<file path="src/rtl/bomb_pkg.sv">
// Shared definitions for the BCD countdown sequencer: controller states,
// BCD digit constants and the preset digit clamp.
package bomb_pkg;

    typedef enum logic [2:0] {
        ST_IDLE    = 3'd0,
        ST_RUN     = 3'd1,
        ST_DEC     = 3'd2,
        ST_PAUSED  = 3'd3,
        ST_EXPIRED = 3'd4
    } state_t;

    localparam logic [3:0] BCD_MAX  = 4'd9;
    localparam logic [3:0] BCD_ZERO = 4'd0;

    // Out-of-range preset digits saturate to the largest legal BCD digit.
    function automatic logic [3:0] bcd_clamp(input logic [3:0] digit);
        return (digit > BCD_MAX) ? BCD_MAX : digit;
    endfunction

endpackage

</file>
<file path="src/rtl/bcd_digit_step.sv">
// Single BCD digit decrement: zero wraps to nine and raises borrow_out so the
// caller moves on to the next more significant digit.
module bcd_digit_step
    import bomb_pkg::*;
(
    input  logic [3:0] digit_in,
    output logic [3:0] digit_out,
    output logic       borrow_out
);

    always_comb begin
        borrow_out = (digit_in == BCD_ZERO);
        digit_out  = borrow_out ? BCD_MAX : (digit_in - 4'd1);
    end

endmodule

</file>
<file path="src/rtl/bcd_countdown_sequencer.sv">
// Countdown controller over a bank of BCD digits; each accepted tick borrows
// serially from the least significant digit, one digit per clock.
module bcd_countdown_sequencer
    import bomb_pkg::*;
#(
    parameter int DIGITS = 4
) (
    input  logic                clk,
    input  logic                async_nreset,
    input  logic                load,
    input  logic [4*DIGITS-1:0] preset,
    input  logic                start,
    input  logic                pause,
    input  logic                tick,
    output logic [4*DIGITS-1:0] count,
    output logic                running,
    output logic                expired,
    output logic                done,
    output logic                overrun
);

    localparam int IDX_W = (DIGITS > 1) ? $clog2(DIGITS) : 1;

    state_t              state, next_state;
    logic [IDX_W-1:0]    idx, next_idx;
    logic                pause_seen, next_pause_seen;
    logic [4*DIGITS-1:0] next_count;
    logic                next_overrun;

    logic [3:0]          cur_digit;
    logic [3:0]          step_digit;
    logic                step_borrow;
    logic [4*DIGITS-1:0] stepped_count;
    logic [4*DIGITS-1:0] clamped_preset;
    logic                count_zero;
    logic                stepped_zero;

    // Digit under the borrow pointer, and the bank with that digit stepped.
    always_comb begin
        cur_digit     = BCD_ZERO;
        stepped_count = count;
        for (int i = 0; i < DIGITS; i++) begin
            if (idx == IDX_W'(i)) begin
                cur_digit                = count[4*i +: 4];
                stepped_count[4*i +: 4]  = step_digit;
            end
        end
    end

    bcd_digit_step u_digit_step (
        .digit_in   (cur_digit),
        .digit_out  (step_digit),
        .borrow_out (step_borrow)
    );

    always_comb begin
        for (int i = 0; i < DIGITS; i++) begin
            clamped_preset[4*i +: 4] = bcd_clamp(preset[4*i +: 4]);
        end
    end

    assign count_zero   = (count == '0);
    assign stepped_zero = (stepped_count == '0);

    // NOTE: every signal this block drives gets a default first, so no path
    // leaves a value unassigned and no latch is inferred.
    always_comb begin
        next_state      = state;
        next_count      = count;
        next_idx        = idx;
        next_pause_seen = pause_seen;
        next_overrun    = overrun;

        if (load) begin
            next_state      = ST_IDLE;
            next_count      = clamped_preset;
            next_idx        = '0;
            next_pause_seen = 1'b0;
            next_overrun    = 1'b0;
        end else begin
            unique case (state)
                ST_IDLE, ST_PAUSED: begin
                    if (start && !pause) begin
                        next_state = count_zero ? ST_EXPIRED : ST_RUN;
                    end
                end
                ST_RUN: begin
                    if (pause) begin
                        next_state = ST_PAUSED;
                    end else if (tick) begin
                        next_state      = ST_DEC;
                        next_idx        = '0;
                        next_pause_seen = 1'b0;
                    end
                end
                ST_DEC: begin
                    if (tick) begin
                        next_overrun = 1'b1;
                    end
                    next_pause_seen = pause_seen | pause;
                    next_count      = stepped_count;
                    if (step_borrow) begin
                        next_idx = idx + IDX_W'(1);
                    end else begin
                        next_idx = '0;
                        if (stepped_zero) begin
                            next_state = ST_EXPIRED;
                        end else if (pause_seen || pause) begin
                            next_state = ST_PAUSED;
                        end else begin
                            next_state = ST_RUN;
                        end
                    end
                end
                ST_EXPIRED: begin
                    next_state = ST_EXPIRED;
                end
                default: begin
                    next_state = ST_IDLE;
                end
            endcase
        end
    end

    // NOTE: state is updated with non-blocking assignments so every register
    // samples the pre-edge values, independent of statement order.
    always_ff @(posedge clk or negedge async_nreset) begin
        if (!async_nreset) begin
            state      <= ST_IDLE;
            count      <= '0;
            idx        <= '0;
            pause_seen <= 1'b0;
            overrun    <= 1'b0;
            running    <= 1'b0;
            expired    <= 1'b0;
            done       <= 1'b0;
        end else begin
            state      <= next_state;
            count      <= next_count;
            idx        <= next_idx;
            pause_seen <= next_pause_seen;
            overrun    <= next_overrun;
            running    <= (next_state == ST_RUN) || (next_state == ST_DEC);
            expired    <= (next_state == ST_EXPIRED);
            done       <= (next_state == ST_EXPIRED) && (state != ST_EXPIRED);
        end
    end

endmodule

</file>
<file path="config.mk">
export PLATFORM = asap7
export DESIGN_NAME = bcd_countdown_sequencer
export DESIGN_NICKNAME = d
export VERILOG_FILES = /design/src/rtl/bomb_pkg.sv /design/src/rtl/bcd_digit_step.sv /design/src/rtl/bcd_countdown_sequencer.sv
export SDC_FILE = /design/constraint.sdc
export NUM_CORES = 1
export LEC_CHECK = 0
export BUFFER_PORTS_ARGS = -buffer_cell BUFx2_ASAP7_75t_R
export CAP_MARGIN = 0
export CORE_MARGIN = 2.5
export CORE_UTILIZATION = 25
export CORNER = BC
export CTS_BUF_LIST = BUFx4_ASAP7_75t_R BUFx8_ASAP7_75t_R BUFx16f_ASAP7_75t_R
export DETAILED_ROUTE_END_ITERATION = 8
export SLEW_MARGIN = 15
export SYNTH_ARGS = -nofsm -noshare
export SYNTH_HDL_FRONTEND = slang
export SYNTH_SLANG_ARGS = --single-unit
export TNS_END_PERCENT = 10
</file>
<file path="constraint.sdc">
# times in ps, capacitances in fF
create_clock -name clk -period 347 [get_ports clk]
set_input_delay 17.35 -clock clk [delete_from_list [all_inputs] [get_ports clk]]
set_output_delay 17.35 -clock clk [all_outputs]
set_load 2 [all_outputs]
</file>
======== After elaboration in Yosys (flattened, before gate mapping) ========
Index checks and enable logic that the tools add are counted.
W data, S select, Z words.
cells by class
  equal/unequal tests ..................... 13
  add/sub/neg operators ................... 2
  reduce and logical (&&, ||, !) cells .... 16
  muxes and demuxes ....................... 36
  magnitude comparators ................... 4
  bitwise gates (word level) .............. 1
operators by type and width
  cell                   number
  $mux W4                13
  $logic_not A16 Y1      2
  $mux W16               2
  $mux W3                7
  $gt A4 B4 Y1 const B   4
  $pmux W3 S4            1
  $mux W2                5
  $eq A3 B2 Y1 const B   3
  $ne A3 B3 Y1 const B   3
  $eq A3 B1 Y1 const B   2
  $eq A3 B3 Y1 const B   2
  $mux W1                6
  $eq A2 B2 Y1 const B   2
  $logic_not A4 Y1       1
  $pmux W2 S2            1
  $reduce_bool A2 Y1     2
  $sub A4 B1 Y4 const B  1
  $logic_not A3 Y1       1
  $reduce_and A3 Y1      1
  $reduce_bool A3 Y1     1
  $add A2 B1 Y2 const B  1
  $eq A2 B1 Y1 const B   1
  $logic_and A1 B1 Y1    2
  $logic_not A2 Y1       1
  6 further kinds        7
storage, ports and cells
  input port bits ......................... 22
  word-level logic and storage cells ...... 80
  output and inout port bits .............. 20
  register bits ........................... 26

======== Logic depth before layout (Yosys ltp) ========
  depth in word-level cells ............... 15
  depth in mapped cells ................... 10
  gate-level depth less buffers ........... 9

======== Cells and area by module ========
From an unflattened synthesis, not the netlist that was laid out.
second synthesis, totals
  cells, all modules ...................... 237
  area, all modules ....................... 28.693 um^2
modules (own cells, without submodules)
  module                   times used  cells each  area each (um^2)  seq. area each (um^2)
  bcd_countdown_sequencer  1           226         27.687            9.477
  bcd_digit_step           1           11          1.006             0.000

======== Least setup slack after synthesis ========
OpenSTA, ideal clock, no wires.
  path type ............................... register to register
  start ................................... reg idx[0]
  end ..................................... reg done
  arrival time ............................ 269.9 ps
  setup slack ............................. 61.6 ps
  clock period less this slack ............ 285.4 ps
  path buffers ............................ 1
  setup time .............................. 15.5 ps
  cell stages (with the launch flop) ...... 11
  required time ........................... 331.5 ps
  cells stage by stage .................... DFFASRHQNx1 -> INVx2 -> BUFx6f -> AOI211x1 -> OR4x2 -> NOR2x2 -> XNOR2x2 -> OA21x2 -> OR5x1 -> OR3x1 -> AOI211x1
between the ends
  longest elaborated chain between the ends .. 15
ends and longest elaborated chain
  item                                                      RTL line                                    source
  start, declared                                           bcd_countdown_sequencer.sv:25               logic [IDX_W-1:0] idx, next_idx;
  start signal, assigned                                    bcd_countdown_sequencer.sv:140              idx <= next_idx;
  $logic_not A2 Y1                                          bcd_countdown_sequencer.sv:43               if (idx == IDX_W'(i)) begin
  $mux W4 (4 in a row)                                      bcd_countdown_sequencer.sv:43
  $sub A4 B1 Y4 / $logic_not A4 Y1 (equally long branches)  bcd_digit_step.sv:13, bcd_digit_step.sv:12
  $mux W4                                                   bcd_digit_step.sv:13                        digit_out = borrow_out ? BCD_MAX : (digit_in - 4'd1);
  $mux W4                                                   bcd_countdown_sequencer.sv:43
  $logic_not A16 Y1                                         bcd_countdown_sequencer.sv:63               assign stepped_zero = (stepped_count == '0);
  $mux W3                                                   bcd_countdown_sequencer.sv:106              if (stepped_zero) begin
  $mux W3 (*)                                               bcd_countdown_sequencer.sv:102              if (step_borrow) begin
  $pmux W3 S4 (*)                                           bcd_countdown_sequencer.sv:81               unique case (state)
  $mux W3 (*)                                               bcd_countdown_sequencer.sv:74               if (load) begin
  $eq A3 B3 Y1 (*)                                          bcd_countdown_sequencer.sv:145              done <= (next_state == ST_EXPIRED) && (state != ST_EXPIRED);
  $logic_and A1 B1 Y1 (*)                                   bcd_countdown_sequencer.sv:145
  end signal, assigned                                      bcd_countdown_sequencer.sv:145
  end, declared                                             bcd_countdown_sequencer.sv:18               output logic done,
Mark *: on every way between the ends. The rest lies on a longest branch, timed or not.
A chain may end at the register's enable or synchronous reset.

======== Worst setup path in the final report ========
  start ................................... reg idx[1]
  end ..................................... reg done
Same word-level chain as after synthesis.

==> impl_metrics.csv <==
group,metric,value,unit
timing,tightest_slew,89.61,ps
placed_design,gp_congestion,0.5890,
timing,whs,1.255,ps
detailed_routing,firstDrtPassIters,4,
detailed_routing,m2_length,325,um
floorplan,num_io_pins,42,
status,status,"finished clean",
logic_synthesis,synth_area,31.81,um^2
timing,relSlewSlack,0.7200,
setup_path,rr_worst_depth,9,
logic_synthesis,ys_types,35,
setup_path,start_kind,"flip-flop",
setup_path,endpoint_kind,"flip-flop",
logic_synthesis,yosysSeqAreaShare,0.2979,
timing,slew_viol_final,0,
logic_synthesis,synth_area_leaders,"DFFASRHQNx1, OA21x2, NAND2x1, AO21x1, INVx1",
run,cap_violations,0,
clocking,numCtsBuffers,3,
setup_path,cp_max_fo,10,
worst_hold_path,holdPathStages,3,
detailed_routing,vias,2654,
logic_synthesis,syn_area_per_cell,0.1238,um^2
logic_synthesis,synth_seq_cells,25,
timing,fmax,3.205,GHz
logic_synthesis,netlist_instances,257,
timing,hold_violations,0,
setup_path,worst-path-buf-inv,1,
timing,setup_tns,0,ps
timing,rsz0062_at_grt,"false",
global_routing,grt_pass1_wl,1.317,mm
power_and_ir_drop,power_density,7232,nW/um^2
floorplan,die_area,265.0,um^2
global_routing,grt_overflow_total,0,
detailed_routing,ant_nets,0,
global_routing,grt_usage,0.03841,
placed_design,place_hpwl,660.3,um
finish,nFillCells,617,
finish,antenna_cells,0,
logic_synthesis,synth_area_leader_cell,"DFFASRHQNx1",
floorplan,fp.dieH,16.28,um
clocking,insertion_delay,42,ps
setup_path,slowest_delay,72,ps
setup_path,critPathRequiredTime,376,ps
global_routing,grt_pass1_vias,2476,
detailed_routing,viasPerCell,6.365,
global_routing,grt_max_degree,23,
floorplan,initial_core_util,0.2559,
detailed_routing,wl,849,um
clocking,htreeDepth,1,
detailed_routing,wl_per_cell,2.036,um
timing,min_period_over_period,0.8993,
logic_synthesis,synth_warnings,1,
power_and_ir_drop,ir_worst_vdd,2.649,mV
clocking,cts_tree,"built",
setup_path,critPathKind,"reg -> reg",
clocking,path_clk_slew,21,ps
setup_path,cpMaxStageDelayCell,"DFFASRHQNx1",
detailed_routing,maxUsedRoutingLayer,"M5",
logic_synthesis,yosys_most_used_dff,"DFFASRHQNx1",
finish,final_cell_mix,"BUFx2, INVx1, NAND2x1",
clocking,clock-sinks,25,
detailed_routing,wl_m3,410,um
finish,areaGrowthSynthToFinish,22.96,%
placed_design,portBuffers,41,
clocking,clockBufferDepth,2,
timing,setup_viol,0,
floorplan,die_w,16.28,um
setup_path,cp_top_family,"compound AO/OA/AOI/OAI gates",
detailed_routing,post-route-drc-count,0,
finish,fin_nets,358,
floorplan,core,124.3,um^2
logic_synthesis,synth_top_area_frac,0.2979,
worst_hold_path,hold_class,"in -> reg",
timing,clock_skew,3.113,ps
setup_path,cp_num_cells,9,
floorplan,fp-row-count,41,
power_and_ir_drop,p_leak,20.75,nW
setup_path,crit_chain,"INVx4 > OA211x2 > OR4x1 > AO21x2 > OA21x2 > AO21x1 > OR5x1 > OR3x1 > AOI211x1",
detailed_routing,wl_m4,69,um
logic_synthesis,ys_async_sr_fraction,1.000,
detailed_routing,drt_iter0_markers,76,
setup_path,critPathArrivalTime,341,ps
timing,post-route-min-period,312.0,ps
finish,final_common_cell,"BUFx2",
finish,drive_above_1_share,0.4209,
clocking,clk_root_buffer_cell,"BUFx4",
[metrics by stage]
stage               area, um^2  setup slack [ps]    util  power (mW)  instances
global route             39.12             25.58  0.3146      0.2948        417
global placement         37.30             42.31  0.3000      0.2218        393
detailed placement       37.30             39.58  0.3000      0.2221        393
CTS                      39.12             37.55  0.3146      0.2844        417
finish                   39.12             34.95  0.3146      0.2829        417
floorplan                32.86             61.64       -      0.1940        281
[Yosys cell counts (6+ instances only)]
cell type	count
OA21x2	26
AND3x1	9
AND4x1	12
OR2x2	9
OA211x2	8
XNOR2x2	6
AO21x1	24
NAND2x1	27
AOI211x1	6
OR3x1	9
OAI21x1	6
NOR2x1	6
DFFASRHQNx1	25
BUFx2	11
AND2x2	12
INVx1	30
[worst paths after layout]
check,from,slack (ps),end
min reg2reg,pause_seen,46,pause_seen
max,idx[1],35,done
max in group asynchronous,async_nreset,299,count[12]
max reg2reg,idx[1],35,done
min in group asynchronous,async_nreset,3,expired
min,tick,1,overrun
[logic make-up after synthesis]
family                    share of synthesized area
xor gates and xnor gates                    0.03575
other                                      0.001375
buffers and inverters                       0.08387
DFF                                          0.2979
and+or+nand+nor                              0.2809
AOI/OAI and AO/OA                            0.3002
[cell type report]
class | count | area (um^2) | share of cell area
clock buffers | 3 | 0.3062 | 0.007827
clock inverters | 1 | 0.05832 | 0.001491
inverters | 32 | 1.458 | 0.03727
multi-input cells | 185 | 19.62 | 0.5017
flip-flops and latches | 25 | 9.477 | 0.2423
well taps | 82 | 2.391 | 0.06113
tie cells | 25 | 1.094 | 0.02795
repair buffers | 64 | 4.709 | 0.1204
[worst reg2reg max path: stages (launching register included)]
cell and delay (ps):
DFFASRHQNx1 72, INVx4 20, OA211x2 35, OR4x1 31, AO21x2 26, OA21x2 21, AO21x1 16, OR5x1 39
OR3x1 29, AOI211x1 11
[sequential cells by signal, indices dropped and copies added (netlist names)]
name        count
count          16
idx             2
state           2
done            1
expired         1
overrun         1
pause_seen      1
running         1
[timing repair]
| action | CTS | global route |
|---|---|---|
| endpoints found under the hold margin | 37 | 0 |
| setup buffers | 0 | 0 |
| endpoints found under the setup margin | 0 | 0 |
| hold buffers | 20 | 0 |
| resized for setup | 0 | 0 |
[metal layers]
layer | vias up | global-route usage
M1 | 1027 | -
M5 | 0 | 0.01096
M3 | 128 | 0.07853
M4 | 38 | 0.01408
M7 | - | 0
M2 | 1461 | 0.08212
M6 | 0 | 0
[power breakdown]
part / switching, mW / internal [mW] / total [mW]
combinational: 0.0598 / 0.0630 / 0.123
sequential: 0.0143 / 0.0879 / 0.102
clock: 0.0359 / 0.0219 / 0.0579
Power figures use the tool's default switching activity.
